**config.mk**
```make
export PLATFORM = asap7
export DESIGN_NAME = modulo_demux_scan
export DESIGN_NICKNAME = d
export VERILOG_FILES = /design/src/rtl/modulo_demux_scan.sv
export SDC_FILE = /design/constraint.sdc
export NUM_CORES = 1
export LEC_CHECK = 0
export BUFFER_PORTS_ARGS = -buffer_cell BUFx4_ASAP7_75t_R
export CAP_MARGIN = 5
export CORE_MARGIN = 1
export CORE_UTILIZATION = 40
export CORNER = BC
export CTS_CLUSTER_SIZE = 16
export DETAILED_ROUTE_END_ITERATION = 6
export PLACE_DENSITY_LB_ADDON = 0.2
export SLEW_MARGIN = 15
export SYNTH_ARGS = -nofsm -noshare
export SYNTH_HDL_FRONTEND = slang
export SYNTH_SLANG_ARGS = --single-unit
```
**constraint.sdc**
```tcl
# times in ps, capacitances in fF
create_clock -name clk -period 315 [get_ports clk]
set_input_delay 31.5 -clock clk [delete_from_list [all_inputs] [get_ports clk]]
set_output_delay 31.5 -clock clk [all_outputs]
set_load 2 [all_outputs]
```
**src/rtl/modulo_demux_scan.sv**
```systemverilog
// Registered 1:N one-hot demux with manual select or dwell-timed automatic scan.
// Optional anti-ghosting blank cycle on every channel change: define SCAN_BLANK_EN.
module modulo_demux_scan #(
  parameter int SEL_W = 3,
  parameter int DWELL = 4,
  parameter int DW_W  = 16
) (
  input  logic                  clk,
  input  logic                  rst_n,
  input  logic                  input_e,
  input  logic                  input_mode,
  input  logic [SEL_W-1:0]      input_sel,
  output logic [(2**SEL_W)-1:0] out,
  output logic [SEL_W-1:0]      cur_sel,
  output logic                  wrap
);

  localparam int N = 2 ** SEL_W;
  localparam logic [DW_W-1:0]  DWELL_LAST = DW_W'(DWELL - 1);
  localparam logic [SEL_W-1:0] SEL_LAST   = SEL_W'(N - 1);

  logic [N-1:0]     r_out;
  logic [SEL_W-1:0] r_cur_sel;
  logic             r_wrap;
  logic [DW_W-1:0]  r_dwell_cnt;

  logic [SEL_W-1:0] w_next_sel;
  logic [DW_W-1:0]  w_next_cnt;
  logic             w_next_wrap;
  logic             w_out_en;
  logic [N-1:0]     w_onehot;

  // NOTE: every signal driven here gets a default first, so no path can infer a latch.
  always_comb begin
    w_next_sel  = r_cur_sel;
    w_next_cnt  = r_dwell_cnt;
    w_next_wrap = 1'b0;
    w_out_en    = 1'b0;

    if (!input_mode) begin
      w_next_sel = input_sel;
      w_next_cnt = '0;
      w_out_en   = input_e;
    end else if (input_e) begin
      w_out_en = 1'b1;
      if (r_dwell_cnt == DWELL_LAST) begin
        // N is a power of two, so the increment wraps N-1 -> 0 by itself.
        w_next_cnt  = '0;
        w_next_sel  = r_cur_sel + 1'b1;
        w_next_wrap = (r_cur_sel == SEL_LAST);
      end else begin
        w_next_cnt = r_dwell_cnt + 1'b1;
      end
    end

`ifdef SCAN_BLANK_EN
    if (w_next_sel != r_cur_sel) begin
      w_out_en = 1'b0;
    end
`endif
  end

  // Output ordering is reversed: select k drives out[N-1-k].
  always_comb begin
    w_onehot = '0;
    for (int i = 0; i < N; i++) begin
      w_onehot[i] = w_out_en && (SEL_W'(N - 1 - i) == w_next_sel);
    end
  end

  // NOTE: sequential state uses non-blocking assignments only; reset is sampled on the clock edge.
  always_ff @(posedge clk) begin
    if (!rst_n) begin
      r_out       <= '0;
      r_cur_sel   <= '0;
      r_wrap      <= 1'b0;
      r_dwell_cnt <= '0;
    end else begin
      r_out       <= w_onehot;
      r_cur_sel   <= w_next_sel;
      r_wrap      <= w_next_wrap;
      r_dwell_cnt <= w_next_cnt;
    end
  end

  assign out     = r_out;
  assign cur_sel = r_cur_sel;
  assign wrap    = r_wrap;

endmodule

```
**Word level (Yosys, flattened, before mapping)**

Index checks and enable logic that the tools add are counted.

- Register bits after elaboration: 28
- Input port bits: 7
- Output and inout bits: 12
- Word-level logic and storage cells: 32

- $add $sub $neg: 2
- Equality and inequality tests: 9
- Multiplexer cells: 6
- Reductions and logical operators: 11

Operators by type and width:

| kind | number |
|---|---|
| $add A16 B1 Y16 const B | 1 |
| $eq A16 B2 Y1 const B | 1 |
| $mux W16 | 1 |
| $eq A3 B3 Y1 const A | 4 |
| $mux W3 | 3 |
| $logic_and A1 B1 Y1 | 8 |
| $eq A2 B3 Y1 const A | 2 |
| $reduce_and A4 Y1 | 1 |
| $add A3 B1 Y3 const B | 1 |
| $eq A1 B3 Y1 const A | 1 |
| $eq A3 B3 Y1 const B | 1 |
| $logic_not A3 Y1 | 1 |
| $mux W1 | 2 |
| $reduce_and A2 Y1 | 1 |

**Logic depth before layout (Yosys ltp)**

Gate-level depths: netlist of the first run.

- Depth in word-level cells: 6
- Gate-level depth with buffers: 6

**Worst setup path after synthesis of the first run**

OpenSTA, ideal clock, no wires.

- Kind: register to register
- Start: register r_dwell_cnt[3]
- End: register r_dwell_cnt[15]
- Library setup time: 15.0 ps
- Arrival time: 192.7 ps
- Path slack: 107.2 ps
- Stages on the path, launching flop included: 7
- Buffers on the path: 1
- Period minus slack after synthesis: 207.8 ps
- Cell sequence: DFFHQNx1 > OR3x1 > OR5x1 > BUFx3 > OR5x1 > XOR2x2 > AND2x2

- Cells in the longest elaborated chain, start to end: 2
- Elaborated cells on any way between the ends: 3
- Those cells by class: add/sub (1); eq/ne (1); mux (1)

RTL lines:

| element | RTL line | RTL |
|---|---|---|
| start: declaration | 25 | `logic [DW_W-1:0] r_dwell_cnt;` |
| start signal: assignment | 82 | `r_dwell_cnt <= w_next_cnt;` |
| $add A16 B1 Y16 or $eq A16 B2 Y1 (tied branches) | 52, 46 |  |
| $mux W16 * | 46 | `if (r_dwell_cnt == DWELL_LAST) begin` |

Every way passes the cells marked *; elsewhere a longest branch is shown, timed or not.
A chain may end at the register's enable or synchronous reset.

**Final worst setup path of the first run**

Ends and elaborated chain as after synthesis.

==> flow_results.org, run 1 <==
** Outcome
- The flow ran to the end, and the final reports show no timing, DRC or antenna violations.

** Worst setup path
- The setup check on the worst reg-to-reg path leaves a slack of around 96 ps.
- CP startpoint :: r_dwell_cnt[3]
- By startpoint and endpoint, the worst setup path is classified as reg -> reg.
- CP startpoint kind :: flop
- The worst setup path is captured at a flop.
- Of all nets on the critical path, the largest fanout is 9.
- At the worst endpoint, the arrival time is 249 ps.
- Reg2Reg Launch Point :: r_dwell_cnt[3]
- STA puts the critical path data required time at ~340 ps.

** Timing
- Setup violations remaining at the end of the flow were counted as 0.
- Normalized max-slew margin :: 0.842
- Unrepaired setup endpoints after global routing :: no
- Tightest Pin Transition :: approximately 50 ps
- The final-report hold violation count came to 0.
- Final count of pins violating max slew :: 0
- Derived from the worst setup path, the maximum achievable clock frequency is 4560 MHz.
- On the final layout, the worst clock skew is 3.49 ps.
- Final critical delay including setup and external delays :: 219 ps
- Sum of negative setup slack :: 0 ps
- In the finished design, the share of the clock period the worst path needs comes to 0.697.

** Min path
- Class of the tightest hold or removal check :: in -> reg
- Worst hold path startpoint :: rst_n

** Global route
- Global-route M4 utilization :: 0.0181
- The global routing stage identified its most utilized layer as M2.
- Global-route M3 utilization :: 0.0942
- The first global-routing pass estimated 535 µm of wire.
- Number of global-route vias before repair :: 1260
- Pin count of the biggest net entering global routing :: 16
- For this run, the total global-route usage over all layers was measured as 0.0506.
- Summed over all layers, the global routing overflow is 0.
- In the global route stage, M2 resource usage came out at 0.121.

** Synthesis
- The cell count after synthesis came out at 149.
- Largest family of logic cells by synthesized area :: simple AND/OR/NAND/NOR gates
- Complex-gate fraction of the synthesized area :: 0.125
- Leading register cell type out of synthesis :: DFFHQNx1_ASAP7_75t_R
- Cell Area, Synth :: between 15 and 20 µm²
- Share of flip-flops with an asynchronous set or reset after synthesis :: 0
- Adder-cell share of the synthesized area :: 0
- The number of different library cells used by synthesis comes to 30.
- Of the total synthesized cell area, the portion taken by XOR and XNOR cells is 0.0242.
- Syn. warnings :: 1
- A synthesized cell averages approximately 0.13 µm².
- The number of nets in the synthesized netlist is 156.
- Simple-gate share of the synthesized area :: 0.375
- Number of flip-flops and latches in the synthesized netlist :: 28
- Of the synthesized area, sequential elements account for 0.410.

** Drt
- Detailed-route wire length per cell :: 1.47 µm
- The detailed router put a total of 128 µm of wire on M2.
- The first detailed-routing pass ran for 2 iterations.
- Detail Route M3 WL :: around 150 µm
- For this block, the via count after detailed routing is 1327.
- Per-cell via count in the routed design :: 6.17
- DR DRC count :: 0
- The count of nets left with antenna violations once routing finished came out at 0.
- Violation count after the first detailed-routing iteration :: 33
- The routed design uses 28 µm of M4 wire.
- Summed over all layers, the routed wires come to about 320 µm.

** Floorplanning
- Horizontal die dimension :: roughly 9 µm
- Number of I/O pins :: 19
- Die Y-Extent :: 9.06 µm
- Die area :: 82.0 µm²
- Starting density of the core :: 0.420
- In this run the core area contains 25 standard-cell rows.
- In this run the standard cell core region covers 47.4 µm².

** Clock network
- CTS clock-pin slew for the worst setup and hold paths :: 32 ps
- Number of sinks on the clock net :: 28
- Resize count post-CTS :: 0
- Once the clock tree was built, the setup fixing pass inserted 0 buffers.
- Clock latency at the later pin of the worst-skew pair :: approximately 38 ps
- Hold-fix buffers at CTS :: 0
- Number of levels in the clock H-tree :: 1
- The tree is rooted in a BUFx2_ASAP7_75t_R.
- Number of clock buffers inserted by TritonCTS :: 3
- TritonCTS clock tree :: built
- No sink is reached through more buffers than the 2 on the longest clock path.

** Pwr
- The worst-case IR drop observed on VDD is 1.89 mV.
- P_int :: 0.000163 W
- Of the total power, the clock network draws 0.237.
- Dividing total power by cell area gives a power density of ~9500 nW/µm².
- The analysis attributes to cell leakage a power of ~14 nW.
- Of the total power, registers draw 0.632.
- Of the total power, the share spent switching nets is 0.250.
- For this design the total switching power over the nets is approximately 0.000054 W.
- Comb pwr share :: 0.131

** Final layout
- Post-route standard cell area excluding fillers :: 23.0 µm²
- In the final layout, the share of cells above drive strength 1 is 0.345.
- Area used by multi-input combinational logic :: 10.4 µm²
- Seq. cell area :: 8.16 µm²
- In the final design database the tool counted around 170 nets.
- Fill cell instance count of the final layout :: 228
- The area growth from synthesis to layout is 15.3%.
- Excluding fillers, the count of instances in the completed layout stands at 215.
- Number of antenna repair diodes :: 0

** Placement
- Placer's final routability congestion estimate :: 0.497
- Placed Instances :: 212
- Count of buffers inserted at the top-level ports :: 18
- Post-Place Cell Area :: roughly 23 µm²
- HPWL after detailed placement :: ~240 µm

** Run
- Max-cap violations in this run came to 0.
-- power groups by stage --
| stage | clock network, W | logic, W | registers, W |
|---|---|---|---|
| floorplan | 0 | 0.0000205 | 0.000143 |
| global route | 0.0000546 | 0.0000297 | 0.000138 |
| global placement | 0 | 0.0000283 | 0.000143 |
| finish | 0.0000516 | 0.0000284 | 0.000138 |
| CTS | 0.0000523 | 0.0000286 | 0.000138 |
| detailed placement | 0 | 0.0000285 | 0.000143 |
-- flip-flops by register name, indices dropped and copies added (netlist names) --
signal       count
wrap             1
r_dwell_cnt     16
cur_sel          3
out              8
-- synth_stat cells, types with 2 or more instances --
master,number,area share
INVx1_ASAP7_75t_R,18,0.040
AND3x2_ASAP7_75t_R,4,0.020
OR4x1_ASAP7_75t_R,4,0.020
XOR2x2_ASAP7_75t_R,3,0.024
AND4x1_ASAP7_75t_R,4,0.020
AND2x2_ASAP7_75t_R,12,0.053
AO21x1_ASAP7_75t_R,2,0.0088
OR2x4_ASAP7_75t_R,2,0.012
DFFHQNx1_ASAP7_75t_R,28,0.41
OAI21x1_ASAP7_75t_R,4,0.023
OR3x1_ASAP7_75t_R,7,0.031
OA21x2_ASAP7_75t_R,3,0.015
BUFx2_ASAP7_75t_R,2,0.0073
BUFx3_ASAP7_75t_R,2,0.0088
AND5x1_ASAP7_75t_R,2,0.012
NAND3x1_ASAP7_75t_R,3,0.024
AOI21x1_ASAP7_75t_R,2,0.012
NAND2x1_ASAP7_75t_R,10,0.044
AND3x1_ASAP7_75t_R,19,0.083
OA211x2_ASAP7_75t_R,4,0.023
OR2x2_ASAP7_75t_R,2,0.0088
OR5x1_ASAP7_75t_R,3,0.018
OA31x2_ASAP7_75t_R,2,0.022
-- cells by family after synthesis --
family / after synthesis
compound gates: 19
xor+xnor: 3
buf+inv: 24
flops: 28
simple gates: 75
-- final timing paths --
check	to	depth (start not counted)
worst min register to register	wrap	2
worst max-delay path	r_dwell_cnt[15]	5
worst min-delay path	cur_sel[2]	2
worst max register to register	r_dwell_cnt[15]	5
-- final cells by class --
class / count / share of cell area
Clock buffer: 3 / 0.00952
Inverter: 19 / 0.0368
Multi-Input combinational cell: 97 / 0.455
Sequential cell: 28 / 0.356
Tap cell: 50 / 0.0635
Timing Repair Buffer: 18 / 0.0800
-- worst max-delay path, cell delays in order, from the launching register on --
cell and delay [ps]:
DFFHQNx1_ASAP7_75t_R 53, OR3x1_ASAP7_75t_R 28, OR5x1_ASAP7_75t_R 53, OR5x1_ASAP7_75t_R 38
XOR2x2_ASAP7_75t_R 25, AND2x2_ASAP7_75t_R 14
-- layout by cell type (no fill, tap or decap), drive strengths merged, types with 3 or more instances in the layout --
cell / instances
DFFHQN: 28
AND3: 23
BUF: 21
INV: 19
AND2: 12
NAND2: 10
OR3: 7
AND4: 5
OR4: 4
OA211: 4
OAI21: 4
OR2: 4
OR5: 3
XOR2: 3
OA21: 3
NAND3: 3
AND5: 3
-- routing by layer --
layer | vias to the layer above | share of wire
M4 | 14 | 0.089
M5 | 0 | 0.025
M3 | 65 | 0.47
M1 | 552 | -
M7 | - | 0
M2 | 696 | 0.41
M6 | 0 | 0
-- metrics by stage --
step	utilization	setup WS [ps]	hold WS [ps]	power [W]
after CTS	0.485	94.8	11.5	0.000218
after detailed placement	0.480	95.4	49.9	0.000171
after global routing	0.485	88.9	10.7	0.000222
after floorplan	-	107	34.4	0.000163
after global placement	0.480	98.7	49.6	0.000171
final	0.485	95.5	12.2	0.000218
(Power assumes the default switching activity.)
==> run 2: changes to the inputs <==
- clock period: 315 -> 190 ps (I/O delays scaled with it)
==> run 2 against run 1 <==
Against the previous run: the flow now finishes with violations (setup timing); first-iteration DRC count fell by 3.0%; power is 73% higher; register-to-register slack got worse by 100 ps; non-clock buffer count is 33 higher; die area unchanged; cell count increased by 16%; largest cell class unchanged.
==> flow_results.org, run 2 (synthesis gave the netlist of run 1 again) <==
** Outcome
- The flow ran to the end, but the final reports show violations.
- Failing checks :: setup timing

** Global route
- GRT Total Usage :: 0.0552 (+0.00459)
- Number of global-route vias before repair :: 1366 (+8.4%)
- Congestion Overflow GR :: 0 (unchanged)
- The global-route wire length before repair was 584 µm (+9.2%).
- The largest net degree at the start of global routing came to 17 (+1).

** Floorplanning
- Core area :: 47.4 µm² (unchanged)
- Number of placement rows :: 25 (unchanged)
- Die Y-Extent :: 9.06 µm (unchanged)
- Horizontal die dimension :: 9.06 µm (unchanged)
- The top-level I/O count was 19 (unchanged).
- Starting density of the core :: 0.420 (unchanged)
- Die area :: 82.0 µm² (unchanged)

** Timing
- Normalized max-slew margin :: 0.864 (+0.0215)
- Tightest Pin Transition :: 43.5 ps (-6.88 ps)
- Final setup violation count :: 7 (+7)
- Post-route clock skew :: 3.27 ps (-0.225 ps)
- Final critical delay including setup and external delays :: 196 ps (-23.8 ps)
- Highest achievable clock rate :: 5110 MHz (+12%)
- Sum of negative setup slack :: -19.8 ps (-19.8 ps)
- The max-slew violation count was 0 (unchanged).
- Worst hold slack after final layout :: 9.94 ps (-2.23 ps)
- Setup repair after global routing could not meet its margin everywhere.
- Hold violation count in the final report :: 0 (unchanged)
- Final WS setup :: -5.67 ps (-101 ps)
- The share of the clock period used by the worst path after layout was 1.03 (+0.333).

** Placement
- The placed wire-length estimate after detailed placement was 279 µm (+14%).
- The final estimated routing congestion in global placement is 0.510 (+2.6%).
- The number of port buffers was 18 (unchanged).
- The worst slack at placement came to -5.41 ps (-101 ps).

** Worst setup path
- CP startpoint kind :: flop
- Data arrival at the endpoint of the critical path :: 229 ps (-20 ps)
- The largest fanout on the critical path was 4 (-5).
- Critical path required time :: 224 ps (-121 ps)
- The worst setup path is captured at a flop.
- Critical path start-end classification :: reg -> reg
- Reg-to-reg slack, setup :: -6 ps (-101 ps)

** Run
- The max-capacitance violation count was 0 (unchanged).

** Final layout
- Relative area change from synthesis to final layout :: 32.9%
- Commonest non-fill, non-tap cell in the layout :: BUFx3_ASAP7_75t_R
- The utilization after layout was 0.559 (+0.0742).
- The top cell types in the final layout, fill and taps aside, are 31 x BUFx3_ASAP7_75t_R, 26 x DFFHQNx1_ASAP7_75t_R, 18 x INVx1_ASAP7_75t_R, 18 x AND3x1_ASAP7_75t_R, 18 x BUFx4_ASAP7_75t_R.
- The net total in the final layout was 207 (+19%).
- The filler cell count was 229 (+0.44%).
- Largest register FFs :: 16 (unchanged)
- The share of post-route cells with drive strength above 1 came to 0.487 (+0.142).
- The register with the most flip-flops in the final layout is r_dwell_cnt.
- The antenna diode count came to 0 (unchanged).

** Clock network
- CTS clock-pin slew for the worst setup and hold paths :: 36 ps (+4 ps)
- Clock latency at the later pin of the worst-skew pair :: 39 ps (about the same)
- TritonCTS built the clock tree.
- Clock tree synthesis selected as its root buffer the cell BUFx2_ASAP7_75t_R.
- The CTS H-tree depth came to 1 (unchanged).
- Number of sinks on the clock net :: 28 (unchanged)
- The total clock buffers created by CTS came to 3 (unchanged).
- The maximum number of buffers from clock root to sink was 2 (unchanged).

** Drt
- Total number of vias :: 1468 (+11%)
- The number of detailed-routing iterations run before antenna repair came to 2 (unchanged).
- Antenna viol nets, final :: 0 (unchanged)
- The average wire per standard cell is 1.43 µm (-2.4%).
- DR DRC count :: 0 (unchanged)
- The post-detailed-routing wire length was 356 µm (+13%).
- The average vias per placed instance is 5.90 (-4.5%).
- Violation count after the first detailed-routing iteration :: 32 (-3.0%)

** Pwr
- PwrDens :: 14200 nW/µm² (+50%)
- The worst ir drop on vdd is 3.52 mV (+87%).
- The sum of internal, switching and leakage power is 0.000376 W (+73%).
- Cell leakage power :: 19.3 nW (+36%)

** Min path
- Class of the tightest hold or removal check :: in -> reg
run 2: cell count changes in the layout (fill, tap and decap cells not counted), sizes merged:
| cell | delta |
|---|---|
| BUF | +33 |
| INV | +1 |
run 2: layout make-up:
cell class	count	area [µm²]	area share
Multi-Input combinational cell	97	10.9	0.412
Sequential cell	28	8.19	0.309
Timing Repair Buffer	51	4.77	0.180
Tap cell	50	1.46	0.0551
Inverter	19	0.846	0.0319
Clock buffer	3	0.219	0.00826
Clock inverter	1	0.0729	0.00275
run 2: metrics by stage:
step	cells	instance area, µm²
after CTS	244	25.6
final	249	26.5
after global placement	236	24.9
after detailed placement	236	24.9
after floorplan	149	20.0
after global routing	249	26.5
run 2: critical path: stages (launching register included):
cell and delay [ps]:
DFFHQNx1_ASAP7_75t_R 50, OR3x1_ASAP7_75t_R 27, OR5x1_ASAP7_75t_R 36, BUFx6f_ASAP7_75t_R 18
OR4x1_ASAP7_75t_R 30, NAND2x1_ASAP7_75t_R 9, OA211x2_ASAP7_75t_R 19
run 2: metal layers:
| metal | up-vias | GRT usage | wire length, µm |
|---|---|---|---|
| M1 | 619 | - | - |
| M2 | 769 | 0.125 | 148 |
| M3 | 70 | 0.109 | 169 |
| M4 | 10 | 0.0196 | 31 |
| M5 | 0 | 0.0141 | 8 |
| M6 | 0 | 0 | 0 |
| M7 | - | 0 | 0 |
run 2: path summary, 6_finish.rpt:
path | to | from | cells after the start
max | r_dwell_cnt[9] | r_dwell_cnt[3] | 6
min | cur_sel[2] | rst_n | 3
max reg2reg | r_dwell_cnt[9] | r_dwell_cnt[3] | 6
min reg2reg | wrap | cur_sel[2] | 2
run 2: report_power, final:
group / switching (W) / internal (W) / total (W)
logic: 0.0000257 / 0.0000257 / 0.0000514
clock network: 0.0000709 / 0.0000251 / 0.0000960
registers: 0.00000243 / 0.000226 / 0.000228
run 2: repair_timing:
action,in CTS,in global routing
hold endpoints to repair,3,0
setup buffers,3,5
cloned,0,0
endpoints found under the setup margin,10,16
hold buffers,1,0
pin swaps,14,8
resized for setup,1,4
==> run 3: changes to the inputs <==
- ABC_AREA: unset -> 1
- CORE_MARGIN: 1 -> unset
==> run 3 against run 2 <==
Against the previous run: the flow now finishes without violations; wire length is 9.6% higher; die area up 22%; clock power is 2.2% higher; sequential power hardly changed; sequential share of layout area shrank 4.6 points; largest cell class unchanged.
==> flow_results.org, run 3 <==
** Outcome
- The run finished with clean final reports.

** Timing
- The worst clock skew came to 3.77 ps (+0.505 ps).
- The final-report hold violation count is 0 (unchanged).
- Final count of pins violating max slew :: 0 (unchanged)
- The headroom to the max-slew limit is 0.849 (-0.0150).
- Tightest Pin Transition :: 48.3 ps (+4.81 ps)
- Post-route fraction of the period consumed by the critical path :: 0.998 (-0.0317)
- The peak clock frequency supported by timing is 5270 MHz (+3.2%).
- Unrepaired setup endpoints after global routing :: yes
- The post-route setup TNS was 0 ps (+19.8 ps).
- The minimum clock period is 190 ps (-6.02 ps).
- The number of setup violations in the final report was 0 (-7).

** Final layout
- The library cell used most frequently in the layout, excluding fill and tap cells, is NAND2x1_ASAP7_75t_R.
- Relative area change from synthesis to final layout :: 22.4%
- The number of flip-flops under the largest register name came to 16 (unchanged).
- Number of antenna repair diodes :: 0 (unchanged)
- Leaving out fill and tap cells, the most frequent cells in the layout are 27 x NAND2x1_ASAP7_75t_R, 26 x INVx1_ASAP7_75t_R, 26 x NOR2x1_ASAP7_75t_R, 26 x BUFx3_ASAP7_75t_R, 23 x DFFHQNx1_ASAP7_75t_R.
- More flip-flops sit in one register than any other, and that register is r_dwell_cnt.
- The share of post-route cells with drive strength above 1 was 0.418 (-0.0698).
- The footprint of the multi-input gates was 14.5 µm² (+33%).
- Fill cell instance count of the final layout :: 349 (+52%)
- Seq. cell area :: 8.24 µm² (+0.53%)
- NumNets Final :: 257 (+24%)

** Global route
- The overall fraction of global-route tracks in use was 0.0520 (-0.00316).
- The global-route track usage on M4 came to 0.0119 (-0.00773).
- Global-route M3 utilization :: 0.102 (-0.00652)
- The global-route wire length before repair was 663 µm (+14%).
- Congestion Overflow GR :: 0 (unchanged)
- Most Crowded Layer GR :: M2
- Number of global-route vias before repair :: 1546 (+13%)
- The M2 layer usage reported by global route is 0.118 (-0.00707).
- Pin count of the biggest net entering global routing :: 17 (unchanged)

** Clock network
- The total clock buffers created by CTS is 3 (unchanged).
- The maximum number of buffers from clock root to sink is 2 (unchanged).
- TritonCTS clock tree :: built
- The sink count of the clock tree was 28 (unchanged).
- CTS clock-pin slew for the worst setup and hold paths :: 38 ps (+2 ps)
- Number of levels in the clock H-tree :: 1 (unchanged)
- The latest clock arrival within the worst-skew pair came to 39 ps (about the same).
- Library cell used as clock root buffer :: BUFx2_ASAP7_75t_R

** Worst setup path
- Reg2Reg Launch Point :: r_dwell_cnt[5]
- End of the worst register-to-register path :: out[5]
- STA classifies the critical path startpoint as a flop.
- The critical path starts at r_dwell_cnt[5].
- The depth of the worst register-to-register path is 9 (+3).
- The critical path data arrival time came to 220 ps (-10 ps).
- Reg-to-reg slack, setup :: 0.4 ps (+6 ps)
- Critical path required time :: 220 ps (-4 ps)
- Category of the worst setup path capture point :: flop
- The largest fanout on the critical path was 5 (+1).
- The critical path is of the reg -> reg type.

** Min path
- Hold path depth :: 3 (unchanged)
- The worst hold path begins at rst_n.
- Worst hold endpoint :: cur_sel[0]
- Class of the tightest hold or removal check :: in -> reg

** Floorplanning
- The top-level I/O count was 19 (unchanged).
- The floorplan die width came to 9.99 µm (+10%).
- Starting density of the core :: 0.411 (-0.00980)
- Die Y-Extent :: 9.99 µm (+10%)
- The standard cell core area was 62.2 µm² (+31%).
- The area of the die was 99.7 µm² (+22%).
- The site row count was 29 (+16%).

** Pwr
- The logic gate share of total power came to 0.143 (+0.006).
- The power per cell area came to 12200 nW/µm² (-14%).
- The switching share of power is 0.279 (+0.0154).
- Share of total power in the clock network :: 0.259 (+0.004)
- Total power :: 0.000380 W (+1.0%)
- The worst ir drop on vdd was 3.46 mV (-1.8%).
- Power dissipated by switching net loads :: 0.000106 W (+6.9%)
- The total internal power was 0.000274 W (-1.1%).
- Cell leakage power :: 21.8 nW (+13%)
- Register share of total power :: 0.599 (-0.009)

** Drt
- The count of nets left with antenna violations after detail routing is 0 (unchanged).
- Per-cell via count in the routed design :: 5.20 (-12%)
- The final routed DRC violation total was 0 (unchanged).
- TritonRoute pass-1 iters :: 2 (unchanged)
- The average wire per standard cell was 1.27 µm (-11%).
- Violation count after the first detailed-routing iteration :: 13 (-59%)
- The number of vias after detailed routing came to 1595 (+8.7%).
- Total wirelength of the detailed-routed design :: 390 µm (+9.6%)

** Synthesis
- The post-synthesis register bit count is 28 (unchanged).
- The number of unique standard cell types used by synthesis is 26 (-13%).
- Cell Area, Synth :: 25.5 µm² (+28%)
- Most common library cells after synthesis :: 29 x NAND2x1_ASAP7_75t_R, 28 x DFFHQNx1_ASAP7_75t_R, 27 x INVx1_ASAP7_75t_R, 27 x NOR2x1_ASAP7_75t_R, 12 x AND3x1_ASAP7_75t_R
- The number of instances in the synthesized netlist is 208 (+40%).
- The proportion of register bits with asynchronous set or reset after synthesis was 0 (unchanged).
- Register area share after synthesis :: 0.320 (-0.0900)
- The portion of synthesized cell area occupied by the leading cell type is 0.320 (-0.0900).
- Leading cell type by number of instances after synthesis :: NAND2x1_ASAP7_75t_R
- The mean cell area of the mapped netlist was 0.123 µm² (-8.2%).
- For this run, the leading register cell type out of synthesis is DFFHQNx1_ASAP7_75t_R.
- Synthesized netlist net count :: 215 (+38%)
- Library cell with the largest summed area after synthesis :: DFFHQNx1_ASAP7_75t_R
- Syn. warnings :: 1 (unchanged)
- Cells taking the most area after synthesis :: DFFHQNx1_ASAP7_75t_R 32%, NAND2x1_ASAP7_75t_R 9.9%, NOR2x1_ASAP7_75t_R 9.3%

** Run
- Max-cap violation count :: 0 (unchanged)

** Placement
- Placer's final routability congestion estimate :: 0.522 (+2.4%)
- The placed wire-length estimate after detailed placement came to 323 µm (+16%).
- Count of buffers inserted at the top-level ports :: 18 (unchanged)
run 3: changes by cell type in the layout (fill, tap and decap cells not counted), moves of 5 or more:
| cell | before | now |
|---|---|---|
| AND2x2_ASAP7_75t_R | 12 | 7 |
| AND3x1_ASAP7_75t_R | 18 | 12 |
| BUFx3_ASAP7_75t_R | 31 | 26 |
| INVx1_ASAP7_75t_R | 18 | 26 |
| INVx2_ASAP7_75t_R | 1 | 11 |
| NAND2x1_ASAP7_75t_R | 10 | 27 |
| NAND2x2_ASAP7_75t_R | 0 | 9 |
| NAND3x1_ASAP7_75t_R | 3 | 10 |
| NOR2x1_ASAP7_75t_R | 0 | 26 |
| NOR2x2_ASAP7_75t_R | 0 | 8 |
| OR3x1_ASAP7_75t_R | 7 | 0 |
run 3: timing repair:
| action | in CTS | in global routing |
|---|---|---|
| hold buffers | 1 | 0 |
| setup buffers | 0 | 4 |
| setup endpoints to repair | 5 | 13 |
| pin swaps | 4 | 9 |
| endpoints found under the hold margin | 3 | 0 |
| resized for setup | 4 | 6 |
run 3: per-stage QoR:
stage          area [µm²]  hold slack, ps  setup WS [ps]   util  instances
2_1_floorplan        25.5            34.8          0.815      -        208
3_3_place_gp         30.2            45.2          -1.96  0.485        298
3_5_place_dp         30.2            45.0          -1.46  0.485        298
4_1_cts              30.6            10.2         -0.751  0.493        303
5_1_grt              31.2            8.74          -9.16  0.502        307
6_report             31.2            10.1          0.352  0.502        307
run 3: layer usage:
| layer | part of all wire | wire length, µm |
|---|---|---|
| M7 | 0 | 0 |
| M6 | 0 | 0 |
| M5 | 0.044 | 17 |
| M4 | 0.044 | 17 |
| M3 | 0.47 | 184 |
| M2 | 0.44 | 171 |
run 3: cells by family (layout without fill, tap and decap cells):
logic type             after synthesis  count (layout)  share of synthesized area
flip-flops                          28              28                      0.320
buffers and inverters               49              90                      0.122
AND/OR/NAND/NOR                    110             110                      0.463
AO/OA/AOI/OAI                       21              21                     0.0949
run 3: worst max-delay path by stage:
| stage | end | slack, ps | cells after the start |
|---|---|---|---|
| global route | out[5] | -9 | 10 |
| detailed placement | r_dwell_cnt[15] | -1 | 9 |
| floorplan | r_dwell_cnt[15] | 0.8 | 9 |
| global placement | out[1] | -2 | 10 |
| CTS | r_dwell_cnt[15] | -0.8 | 9 |
| finish | out[5] | 0.4 | 9 |
run 3: power groups by stage:
stage / Sequential (W) / Clock (W) / Combinational, W
floorplan: 0.000236 / 0 / 0.0000379
global placement: 0.000236 / 0 / 0.0000516
detailed placement: 0.000236 / 0 / 0.0000515
CTS: 0.000227 / 0.0000999 / 0.0000520
global route: 0.000228 / 0.000104 / 0.0000568
finish: 0.000227 / 0.0000981 / 0.0000543
run 3: final cells by class:
type	instances	share of cell area
clock buffers	3	0.00700
clock inverters	1	0.00233
inverters	38	0.0598
multi-input cells	131	0.465
flip-flops and latches	28	0.264
well taps	58	0.0542
repair buffers	48	0.148
run 3: critical path: stages (launching register included):
cell and delay, ps:
DFFHQNx2_ASAP7_75t_R 58, NAND2x1_ASAP7_75t_R 14, NOR2x1_ASAP7_75t_R 13, NAND2x2_ASAP7_75t_R 13, NOR3x1_ASAP7_75t_R 20, NOR2x2_ASAP7_75t_R 13
INVx2_ASAP7_75t_R 6, AOI21x1_ASAP7_75t_R 14, NAND3x1_ASAP7_75t_R 16, NOR2x1_ASAP7_75t_R 10
